### src/rtl/dram_if_pkg.sv
// Shared types and widths for the cache-side DRAM read/writeback lane interface.
package dram_if_pkg;

  localparam int LANE_W   = 128;
  localparam int ADDR_W   = 22;
  localparam int COMMON_W = 9;
  localparam int UPPER_W  = 13;

  typedef struct packed {
    logic [ADDR_W-1:0]  addr_read;
    logic [UPPER_W-1:0] victim_upper;
    logic               dirty;
    logic [LANE_W-1:0]  victim_lane;
  } miss_req_t;

  typedef enum logic [1:0] {
    IDLE     = 2'd0,
    ISSUE    = 2'd1,
    WAIT_ACK = 2'd2,
    DELIVER  = 2'd3
  } req_state_e;

endpackage

### src/rtl/miss_req_fifo.sv
// Synchronous miss-request FIFO; pointers carry an extra wrap bit to tell full from empty.
module miss_req_fifo
  import dram_if_pkg::*;
#(
  parameter int FIFO_DEPTH = 2
) (
  input  logic      main_clk,
  input  logic      rst_n,
  input  logic      i_push,
  input  logic      i_pop,
  input  miss_req_t i_wdata,
  output miss_req_t o_rdata,
  output logic      o_full,
  output logic      o_empty
);

  localparam int AW = $clog2(FIFO_DEPTH);

  miss_req_t        r_mem [FIFO_DEPTH];
  logic [AW:0]      r_wr_ptr;
  logic [AW:0]      r_rd_ptr;
  logic             w_do_push;
  logic             w_do_pop;

  assign o_empty   = (r_wr_ptr == r_rd_ptr);
  assign o_full    = (r_wr_ptr[AW] != r_rd_ptr[AW]) &&
                     (r_wr_ptr[AW-1:0] == r_rd_ptr[AW-1:0]);
  assign w_do_push = i_push && !o_full;
  assign w_do_pop  = i_pop && !o_empty;
  assign o_rdata   = r_mem[r_rd_ptr[AW-1:0]];

  always_ff @(posedge main_clk or negedge rst_n) begin
    if (!rst_n) begin
      r_wr_ptr <= '0;
      r_rd_ptr <= '0;
    end else begin
      if (w_do_push) r_wr_ptr <= r_wr_ptr + (AW+1)'(1);
      if (w_do_pop)  r_rd_ptr <= r_rd_ptr + (AW+1)'(1);
    end
  end

  // Storage is not reset: an entry is only read after it has been written.
  always_ff @(posedge main_clk) begin
    if (w_do_push) r_mem[r_wr_ptr[AW-1:0]] <= i_wdata;
  end

endmodule

### src/rtl/dram_cache_miss_requester.sv
// Cache-side initiator: queues line misses, pulses the DRAM controller, returns fills.
// Optional DRAM_REQ_TIMEOUT_EN adds a WAIT_ACK abort counter and sticky err_timeout.
module dram_cache_miss_requester
  import dram_if_pkg::*;
#(
  parameter int FIFO_DEPTH     = 2,
  parameter int TIMEOUT_CYCLES = 1023
) (
  input  logic                main_clk,
  input  logic                rst_n,
  input  logic                miss_valid,
  output logic                miss_ready,
  input  logic [ADDR_W-1:0]   miss_addr_read,
  input  logic [UPPER_W-1:0]  miss_addr_victim_upper,
  input  logic                miss_dirty,
  input  logic [LANE_W-1:0]   miss_victim_lane,
  output logic                fill_valid,
  input  logic                fill_ready,
  output logic [ADDR_W-1:0]   fill_addr,
  output logic [LANE_W-1:0]   fill_lane,
  output logic [UPPER_W-1:0]  addr_req_read_dram_side_dram,
  output logic [UPPER_W-1:0]  addr_req_write_dram_side_dram,
  output logic [COMMON_W-1:0] addr_req_common_side_dram,
  output logic [LANE_W-1:0]   lane_from_cache_to_dram_side_dram,
  output logic                dram_controller_entry_dirty_side_dram,
  output logic                dram_controller_req_read_pulse_side_dram,
  input  logic                dram_controller_ack_read_pulse_side_dram,
  input  logic [LANE_W-1:0]   lane_from_dram_to_cache_side_dram,
  output logic                busy,
  output logic                err_spurious_ack
`ifdef DRAM_REQ_TIMEOUT_EN
  ,
  output logic                err_timeout
`endif
);

  if (FIFO_DEPTH < 2 || (FIFO_DEPTH & (FIFO_DEPTH - 1)) != 0 || TIMEOUT_CYCLES < 1) begin : g_bad_param
    $error("dram_cache_miss_requester: FIFO_DEPTH must be a power of two >= 2, TIMEOUT_CYCLES >= 1");
  end

  req_state_e        r_state;
  miss_req_t         r_hold;
  logic              r_pulse;
  logic              r_fill_valid;
  logic [ADDR_W-1:0] r_fill_addr;
  logic [LANE_W-1:0] r_fill_lane;
  logic              r_err_spur;
  logic              r_alive;

  miss_req_t         w_head;
  miss_req_t         w_wdata;
  logic              w_full;
  logic              w_empty;
  logic              w_ready;
  logic              w_push;
  logic              w_pop;
  logic              w_ack;
  logic              w_timeout;

  assign w_ack = dram_controller_ack_read_pulse_side_dram;

  // r_alive keeps miss_ready low while (and right after) reset is asserted.
  assign w_ready = r_alive && !w_full;
  assign w_push  = miss_valid && w_ready;
  assign w_pop   = ((r_state == WAIT_ACK) && w_ack) || w_timeout;

  assign w_wdata.addr_read    = miss_addr_read;
  assign w_wdata.victim_upper = miss_addr_victim_upper;
  assign w_wdata.dirty        = miss_dirty;
  assign w_wdata.victim_lane  = miss_victim_lane;

  miss_req_fifo #(.FIFO_DEPTH(FIFO_DEPTH)) u_fifo (
    .main_clk (main_clk),
    .rst_n    (rst_n),
    .i_push   (w_push),
    .i_pop    (w_pop),
    .i_wdata  (w_wdata),
    .o_rdata  (w_head),
    .o_full   (w_full),
    .o_empty  (w_empty)
  );

`ifdef DRAM_REQ_TIMEOUT_EN
  localparam int TO_CLOG = $clog2(TIMEOUT_CYCLES + 1);
  localparam int TO_W    = (TO_CLOG > 10) ? TO_CLOG : 10;

  logic [TO_W-1:0] r_to_cnt;
  logic            r_err_to;

  assign w_timeout   = (r_state == WAIT_ACK) && !w_ack &&
                       (r_to_cnt == TO_W'(TIMEOUT_CYCLES - 1));
  assign err_timeout = r_err_to;
`else
  assign w_timeout = 1'b0;
`endif

  always_ff @(posedge main_clk or negedge rst_n) begin
    if (!rst_n) begin
      r_state      <= IDLE;
      r_hold       <= '0;
      r_pulse      <= 1'b0;
      r_fill_valid <= 1'b0;
      r_fill_addr  <= '0;
      r_fill_lane  <= '0;
      r_err_spur   <= 1'b0;
      r_alive      <= 1'b0;
`ifdef DRAM_REQ_TIMEOUT_EN
      r_to_cnt     <= '0;
      r_err_to     <= 1'b0;
`endif
    end else begin
      r_alive <= 1'b1;
      r_pulse <= 1'b0;
      if (w_ack && (r_state != WAIT_ACK)) r_err_spur <= 1'b1;
      case (r_state)
        IDLE: begin
          if (!w_empty && !r_fill_valid) begin
            r_hold  <= w_head;
            r_pulse <= 1'b1;
            r_state <= ISSUE;
          end
        end
        ISSUE: begin
          r_state <= WAIT_ACK;
`ifdef DRAM_REQ_TIMEOUT_EN
          r_to_cnt <= '0;
`endif
        end
        WAIT_ACK: begin
          if (w_ack) begin
            r_fill_lane  <= lane_from_dram_to_cache_side_dram;
            r_fill_addr  <= r_hold.addr_read;
            r_fill_valid <= 1'b1;
            r_state      <= DELIVER;
          end
`ifdef DRAM_REQ_TIMEOUT_EN
          else if (w_timeout) begin
            r_err_to <= 1'b1;
            r_state  <= IDLE;
          end else begin
            r_to_cnt <= r_to_cnt + TO_W'(1);
          end
`endif
        end
        DELIVER: begin
          if (fill_ready) begin
            r_fill_valid <= 1'b0;
            r_state      <= IDLE;
          end
        end
        default: r_state <= IDLE;
      endcase
    end
  end

  // Controller-facing fields come only from the hold register so they stay put until the ack.
  assign addr_req_read_dram_side_dram          = r_hold.addr_read[ADDR_W-1:COMMON_W];
  assign addr_req_common_side_dram             = r_hold.addr_read[COMMON_W-1:0];
  assign addr_req_write_dram_side_dram         = r_hold.victim_upper;
  assign dram_controller_entry_dirty_side_dram = r_hold.dirty;
  assign lane_from_cache_to_dram_side_dram     = r_hold.victim_lane;
  assign dram_controller_req_read_pulse_side_dram = r_pulse;

  assign miss_ready       = w_ready;
  assign fill_valid       = r_fill_valid;
  assign fill_addr        = r_fill_addr;
  assign fill_lane        = r_fill_lane;
  assign busy             = !w_empty || (r_state != IDLE);
  assign err_spurious_ack = r_err_spur;

endmodule

### config.mk
export PLATFORM = asap7
export DESIGN_NAME = dram_cache_miss_requester
export DESIGN_NICKNAME = d
export VERILOG_FILES = /design/src/rtl/dram_if_pkg.sv /design/src/rtl/miss_req_fifo.sv /design/src/rtl/dram_cache_miss_requester.sv
export SDC_FILE = /design/constraint.sdc
export NUM_CORES = 1
export LEC_CHECK = 0
export BUFFER_PORTS_ARGS = -buffer_cell BUFx2_ASAP7_75t_R
export CAP_MARGIN = 20
export CORE_MARGIN = 1
export CORE_UTILIZATION = 45
export CORNER = WC
export DETAILED_ROUTE_END_ITERATION = 8
export PLACE_DENSITY = 0.74
export SYNTH_ARGS = -nofsm -noshare
export SYNTH_HDL_FRONTEND = slang
export SYNTH_SLANG_ARGS = --single-unit
### constraint.sdc
# times in ps, capacitances in fF
create_clock -name main_clk -period 1010 [get_ports main_clk]
set_input_delay 303 -clock main_clk [delete_from_list [all_inputs] [get_ports main_clk]]
set_output_delay 303 -clock main_clk [all_outputs]
set_load 1 [all_outputs]
# Yosys cells after proc, flatten, opt, wreduce, memory -nomap -nowiden
# Memory sizes are Yosys's and may differ from the RTL's. A register that Yosys moved wholly into a read port is not among the register bits.
# Index checks and enable logic that the tools add are counted.
[totals]
word_cells = 53
latchBits = 0
mem_bits_ro = 0
inputBits = 297
mem_count = 1
ramBits = 328
ff_bits = 160
output_inout_bits = 319
[memory_table]
columns = ["name", "words", "word_bits", "read_ports", "rd_ports_with_merged_regs", "wr", "line_no", "rtl"]
rows = [
  ["u_fifo.r_mem", 2, 164, 1, 1, 1, "miss_req_fifo.sv:19", "miss_req_t r_mem [FIFO_DEPTH];"],
]
[op_classes]
reduce_logical = 20
order_cmp = 0
bitwise_logic = 0
shifts = 0
div = 0
addsub = 2
n_mux = 11
n_mul = 0
n_eq_ne = 10
[op_table]
columns = ["operator", "n"]
rows = [
  ["$logic_and A1 B1 Y1", 8],
  ["$ne A2 B2 Y1 const B", 4],
  ["$pmux W2 S4", 1],
  ["$mux W1", 6],
  ["$mux W2", 3],
  ["$reduce_and A3 Y1", 2],
  ["$add A2 B1 Y2 const B", 2],
  ["$eq A2 B2 Y1 const B", 2],
  ["$logic_not A1 Y1", 4],
  ["$reduce_and A2 Y1", 2],
  ["$reduce_bool A2 Y1", 2],
  ["$eq A2 B1 Y1 const B", 1],
  ["$eq A2 B2 Y1", 1],
  ["$logic_not A2 Y1", 1],
  ["$pmux W1 S2", 1],
  ["$eq A1 B1 Y1", 1],
  ["$logic_or A1 B1 Y1", 1],
  ["$ne A1 B1 Y1", 1],
]

# Depth between registers and ports, before layout
# Gate-level depths: netlist (run 1).
[logic_depth]
ltp_word = 8
mapped_depth = 8
mapped_depth_nobuf = 4

# Hierarchy
# A second synthesis (run 1) with hierarchy kept.
[hier_totals]
hier_cells = 3099
hier_area_um2 = 438.989
[by_module_without_submodules]
columns = ["mod", "cells_each", "n_inst", "seq_area_each_um2", "area_per_inst_um2"]
rows = [
  ["miss_req_fifo", 1674, 1, 97.161, 228.848],
  ["dram_cache_miss_requester", 1425, 1, 121.306, 210.142],
]

# Least setup slack after synthesis (run 1)
# Ideal clock, no wire load.
[synth_path]
path_kind = "register -> output"
startpoint = "register u_fifo.r_wr_ptr[0]"
endpoint = "output miss_ready"
stages_incl_launch_ff = 7
n_path_buf = 3
arrival_time_ps = 345.3
required_ps = 707.0
slack_ps = 361.7
path_cell_list = "DFFASRHQNx1 -> XNOR2x1 -> AO21x1 -> BUFx3 -> BUFx3 -> BUFx3 -> INVx1"
[synth_between]
elab_chain_cells = 4
[synth_lines]
columns = ["element", "line_no", "rtl"]
rows = [
  ["start, declared", "miss_req_fifo.sv:20", "logic [AW:0] r_wr_ptr;"],
  ["start signal, assigned", "miss_req_fifo.sv:37", "if (w_do_push) r_wr_ptr <= r_wr_ptr + (AW+1)'(1);"],
  ["$eq A1 B1 Y1", "miss_req_fifo.sv:27", "(r_wr_ptr[AW-1:0] == r_rd_ptr[AW-1:0]);"],
  ["$logic_and A1 B1 Y1", "miss_req_fifo.sv:26", "assign o_full = (r_wr_ptr[AW] != r_rd_ptr[AW]) &&"],
  ["$logic_not A1 Y1", "dram_cache_miss_requester.sv:63", "assign w_ready = r_alive && !w_full;"],
  ["$logic_and A1 B1 Y1", "dram_cache_miss_requester.sv:63", ""],
  ["end, declared", "dram_cache_miss_requester.sv:12", "output logic miss_ready,"],
]
# No other way between the ends.

# Worst setup path after layout (run 1)
[layout_path]
startpoint = "register u_fifo.r_rd_ptr[0]"
endpoint = "output miss_ready"
[layout_between]
elab_chain_cells = 4
[layout_lines]
columns = ["element", "line_no", "rtl"]
rows = [
  ["start, declared", "miss_req_fifo.sv:21", "logic [AW:0] r_rd_ptr;"],
  ["start signal, assigned", "miss_req_fifo.sv:38", "if (w_do_pop) r_rd_ptr <= r_rd_ptr + (AW+1)'(1);"],
  ["$eq A1 B1 Y1", "miss_req_fifo.sv:27", ""],
  ["$logic_and A1 B1 Y1", "miss_req_fifo.sv:26", ""],
  ["$logic_not A1 Y1", "dram_cache_miss_requester.sv:63", ""],
  ["$logic_and A1 B1 Y1", "dram_cache_miss_requester.sv:63", ""],
]
# No other way between the ends.

==> results_dict.tcl, run 1 <==
set metrics [dict create \
    ys_types 23 \
    row_count 111 \
    rsz0062_at_grt "no" \
    fmax_mhz 1180 \
    drt-wirelength-per-cell_um 2.47 \
    tightestPinTransition_ps 288 \
    post_cts_resized 0 \
    grt_max_degree 92 \
    post-route-period-util_pct 84.0 \
    cp-end-kind "primary output" \
    via_per_inst 7.02 \
    cts_hold_buf 0 \
    max_slew_margin_pct 9.93 \
    cts_made_buffers 38 \
    coreArea_um2 903 \
    outcome "finished, final reports clean" \
    final_antenna_net_count 0 \
    ys_warn_count 1 \
    dr.pass1.iters 4 \
    path_clk_slew_ps 25 \
    r2r_setup_slack_ps 219 \
    cts_tree "built" \
    fin_ws_ps 162 \
    dp_hpwl_um 6820 \
    holdPathStages 1 \
    wirelength_um 10100 \
    grt_usage_pct 11.3 \
    grt_pass1_vias 25400 \
    worstPathCellList "XNOR2x1 -> AO21x2 -> INVx1 -> BUFx2" \
    dr_total_vias 28600 \
    drtIter0Drc 532 \
    reg2reg_from "u_fifo.r_rd_ptr[0]" \
    area_growth_pct 17.7 \
    power_density_nw_per_um2 6130 \
    hold_path.class "register to register" \
    io-pin-count 616 \
    crit_type "register to primary output" \
    antenna_cells 0 \
    max_stage_delay_ps 141 \
    syn_avg_cell_area_um2 0.138 \
    setup_viol 0 \
    grt_overflow 0 \
    vdd_drop_max_mv 2.19 \
    min_to "err_spurious_ack" \
    syn_area_um2 410 \
    power.leakage_nw 4860 \
    clock_latency_ps 139 \
    route.detailed.drc 0 \
    h-tree-depth 2 \
    n_fill_cell 4609 \
    dpl_worst_slack_ps 237 \
    die_h_um 32.2 \
    clk_path_buf_depth 3 \
    drv_slew 0 \
    hold_viol 0 \
    cp_slowest_cell "DFFASRHQNx1" \
    fin_nets 4069 \
    die-area_um2 1040 \
    path_max_fanout 25 \
    synth_seq_cells 652 \
    crit_start "u_fifo.r_rd_ptr[0]" \
    startpoint_type "register" \
    grt_pass1_wl_um 14900 \
    min_from "err_spurious_ack" \
    synthCells 2964 \
    period_needed_ps 848 \
    root_buffer "BUFx8" \
    post-cts-setup-buffers 0 \
    initial_utilization_pct 45.4 \
    fin_tns_setup_ps 0 \
    crit_required_ps 707 \
    worstRegToRegCells 6 \
    portBuffers 615 \
    r2r_end "addr_req_read_dram_side_dram[2]" \
    gp_congestion 0.573 \
    synth.yosys.seq_area_share_pct 53.3 \
    max_cap_violations 0 \
    chipWidth_um 32.2 \
    drive_above_1_share_pct 32.1 \
    cp.arrival_ps 545 \
    skew_ps 17.4 \
    cts.sinks 652 \
]
[critical path: cells and delay by family, from the launching register on]
kind / cells / cell delay (ps)
buffers and inverters: 2 / 73
DFF: 1 / 141
AOI/OAI and AO/OA: 1 / 125
xor gates and xnor gates: 1 / 68
[worst max path at each step]
stage	endpoint	slack [ps]	cells after the start
after global routing	miss_ready	134	4
after global placement	lane_from_cache_to_dram_side_dram[104]	242	6
after detailed placement	addr_req_read_dram_side_dram[2]	237	6
after CTS	miss_ready	146	4
final	miss_ready	162	4
after floorplan	miss_ready	362	6
[cell usage after synthesis]
cell,instances,area share (%)
OA21x2,351,8.7
BUFx2,192,3.4
BUFx3,16,0.34
DFFHQNx1,328,23
AO211x2,1,0.057
AO21x1,461,9.8
XNOR2x2,3,0.12
OR3x1,128,2.7
AOI21x1,166,4.7
DFFASRHQNx1,324,30
OAI21x1,39,1.1
BUFx4f,1,0.028
AND3x1,3,0.064
AND2x2,130,2.8
OR2x2,2,0.043
NOR2x1,1,0.021
XNOR2x1,1,0.043
XOR2x2,1,0.039
NAND2x1,357,7.6
BUFx6f,6,0.21
INVx1,451,4.8
NOR2x2,1,0.036
TIEHIx1,1,0.011
[report_power, final]
part | total, mW | switching, mW | internal, mW
combinational | 1.22 | 0.635 | 0.586
clock | 0.461 | 0.212 | 0.248
sequential | 1.27 | 0.166 | 1.11
total | 2.96 | 1.01 | 1.94
[cells in the final DEF, fill, tap and decap left out, drive strengths merged, types with 3 or more instances in the layout]
| cell type | n |
|---|---|
| AOI21 | 166 |
| INV | 457 |
| DFFHQN | 328 |
| OAI21 | 39 |
| CKINVDC | 3 |
| OR3 | 128 |
| AND3 | 3 |
| AO21 | 461 |
| TIEHI | 325 |
| DFFASRHQN | 324 |
| BUF | 719 |
| OA21 | 351 |
| NAND2 | 357 |
| AND2 | 130 |
| XNOR2 | 4 |
[routing by layer]
metal  GRT usage [%]  routed length [um]
M2              26.1                3530
M3              22.1                4680
M4              4.40                1390
M5              3.32                 492
M6                 0                   0
M7                 0                   0
[kinds of logic (layout without fill, tap and decap cells)]
group | count (synthesis) | count (layout) | synth area share, %
AOI/OAI and AO/OA | 1018 | 1018 | 24.4
and+or+nand+nor | 622 | 622 | 13.3
buffers and inverters | 666 | 1179 | 8.80
DFF | 652 | 652 | 53.3
xor gates and xnor gates | 5 | 5 | 0.199
other | 1 | 325 | 0.0107
[stage by stage]
step | instance area (um2) | hold WS (ps) | total power [mW] | cells | utilization (%)
after floorplan | 424 | 77.6 | 2.22 | 3288 | -
after global placement | 466 | 81.7 | 2.50 | 4008 | 51.5
after detailed placement | 466 | 81.8 | 2.52 | 4008 | 51.5
after CTS | 482 | 81.9 | 2.97 | 4077 | 53.4
after global routing | 483 | 85.0 | 3.06 | 4079 | 53.5
final | 483 | 80.8 | 2.96 | 4079 | 53.5
[cell type report]
| cell class | count | area (um2) | area share (%) |
|---|---|---|---|
| flip-flops and latches | 652 | 218 | 45.2 |
| multi-input cells | 1645 | 156 | 32.2 |
| repair buffers | 659 | 50.0 | 10.3 |
| inverters | 451 | 19.8 | 4.10 |
| clock buffers | 60 | 15.1 | 3.14 |
| tie cells | 325 | 14.2 | 2.94 |
| well taps | 278 | 8.11 | 1.68 |
| clock inverters | 9 | 1.59 | 0.329 |
[sequential cells by signal, indices dropped and copies added (netlist names)]
| name | cells |
|---|---|
| addr_req_common_side_dram | 9 |
| addr_req_read_dram_side_dram | 13 |
| addr_req_write_dram_side_dram | 13 |
| dram_controller_entry_dirty_side_dram | 1 |
| dram_controller_req_read_pulse_side_dram | 1 |
| err_spurious_ack | 1 |
| fill_addr | 22 |
| fill_lane | 128 |
| fill_valid | 1 |
| lane_from_cache_to_dram_side_dram | 128 |
| r_alive | 1 |
| r_state | 2 |
| u_fifo.r_mem | 328 |
| u_fifo.r_rd_ptr | 2 |
| u_fifo.r_wr_ptr | 2 |
Power figures use the tool's default switching activity.
==> run 2: changes to the inputs <==
==> constraint.sdc (replaced) <==
# times in ps, capacitances in fF
create_clock -name main_clk -period 819 [get_ports main_clk]
set_input_delay 245.7 -clock main_clk [delete_from_list [all_inputs] [get_ports main_clk]]
set_output_delay 245.7 -clock main_clk [all_outputs]
set_load 1 [all_outputs]
==> results_dict.tcl, run 2 (synthesized netlist as in run 1, its figures left out) <==
set metrics [dict create \
    outcome "finished, final reports clean" \
    routed-wl-m4_um 1460 \
    hold_path.class "register to register" \
    crit_path_end "miss_ready" \
    cts_made_buffers 38 \
    final_antenna_net_count 0 \
    dr_total_vias 28800 \
    die_h_um 32.2 \
    r2r_end "lane_from_cache_to_dram_side_dram[116]" \
    drive_above_1_share_pct 32.2 \
    root_buffer "BUFx8" \
    power_density_nw_per_um2 7540 \
    drv_slew 0 \
    initial_utilization_pct 45.4 \
    drtIter0Drc 516 \
    power.leakage_nw 4850 \
    skew_ps 13.6 \
    max_slew_margin_pct 8.18 \
    worstRegToRegCells 5 \
    startpoint_type "register" \
    crit_type "register to primary output" \
    cp.arrival_ps 481 \
    chipWidth_um 32.2 \
    reg2reg_from "u_fifo.r_rd_ptr[0]" \
    final_cell_mix "631 x BUFx2, 460 x AO21x1, 450 x INVx1" \
    grt_usage_pct 11.4 \
    die-area_um2 1040 \
    crit_start "u_fifo.r_rd_ptr[0]" \
    grt_overflow 0 \
    tightestPinTransition_ps 294 \
    multi_input_area_um2 156 \
    post_cts_resized 0 \
    max_cap_violations 0 \
    seq_area_um2 218 \
    fmax_mhz 1380 \
    crit_required_ps 573 \
    grt_pass1_vias 25200 \
    post-route-period-util_pct 88.7 \
    fin_tns_setup_ps 0 \
    wirelength_um 10100 \
    cp-end-kind "primary output" \
    grt_pass1_wl_um 14900 \
    path_clk_slew_ps 23 \
    setup_viol 0 \
    clk_path_buf_depth 3 \
    vdd_drop_max_mv 3.36 \
    wl_m3_um 4550 \
    cts_hold_buf 0 \
    gp_congestion 0.571 \
    clock_latency_ps 137 \
    dp_hpwl_um 6880 \
    period_needed_ps 726 \
    grt_max_degree 80 \
    hold_viol 0 \
    fin_nets 4075 \
    io-pin-count 616 \
    post-cts-setup-buffers 0 \
    r2r_setup_slack_ps 157 \
    via_per_inst 7.04 \
    area_growth_pct 17.6 \
    route.detailed.drc 0 \
    drt-wirelength-per-cell_um 2.46 \
    h-tree-depth 2 \
    dr.pass1.iters 4 \
    fin_area_um2 482 \
    antenna_cells 0 \
    n_fill_cell 4659 \
    portBuffers 615 \
    layout_commonest_cell "BUFx2" \
    wirelength_m2_um 3500 \
    cts.sinks 652 \
    coreArea_um2 903 \
    row_count 111 \
    cts_tree "built" \
    rsz0062_at_grt "no" \
    placed_cell_area_um2 467 \
    path_max_fanout 13 \
    largest_reg_flops 328 \
]
[run 2: changes by cell type in the layout (fill, tap and decap cells not counted), sizes merged]
cell	before	now
BUF	719	726
CKINVDC	3	0
INV	457	460
[run 2: per-layer routing]
| layer | vias up | GRT usage, % | part of all wire, % |
|---|---|---|---|
| M7 | - | 0 | 0 |
| M6 | 0 | 0 | 0 |
| M5 | 2 | 3.70 | 5.6 |
| M4 | 398 | 4.50 | 14 |
| M3 | 2116 | 21.5 | 45 |
| M2 | 15600 | 26.5 | 35 |
| M1 | 10700 | - | - |
[run 2: area by class of cell]
type,instances,area share [%]
tie,325,2.95
sequential,652,45.3
tap,278,1.68
inverter,451,4.11
multi-input combinational,1645,32.2
clock inverter,9,0.151
timing repair buffer,665,10.5
clock buffer,61,3.11
[run 2: worst max-delay path, cell delays in order, from the launching register on]
cell and delay, ps:
DFFASRHQNx1 124, XNOR2x1 62, AO21x2 93, INVx1 28, BUFx2 36
[run 2: how the worst min path moves through the flow]
stage                                start                to  slack [ps]  cells after the start
after floorplan           err_spurious_ack  err_spurious_ack          78                      1
after global placement    err_spurious_ack  err_spurious_ack          81                      1
after detailed placement  err_spurious_ack  err_spurious_ack          83                      1
after CTS                 err_spurious_ack  err_spurious_ack          83                      1
after global routing      err_spurious_ack  err_spurious_ack          87                      1
final                     err_spurious_ack  err_spurious_ack          81                      1
[run 2: power by group]
| part | internal, mW | leakage, nW | switching [mW] |
|---|---|---|---|
| Sequential | 1.36 | 1870 | 0.203 |
| Clock | 0.299 | 328 | 0.258 |
| Combinational | 0.724 | 2660 | 0.783 |
[run 2: stage by stage]
step	utilization [%]	hold WS (ps)	power, mW	worst slack (ps)	std cells
final	53.4	81.2	3.64	92.6	4086
after global routing	53.4	86.6	3.77	63.4	4086
after CTS	53.4	83.1	3.65	76.9	4086
after detailed placement	51.7	83.0	3.11	124	4016
after global placement	51.7	81.0	3.09	131	4016
after floorplan	-	77.6	2.74	228	3288
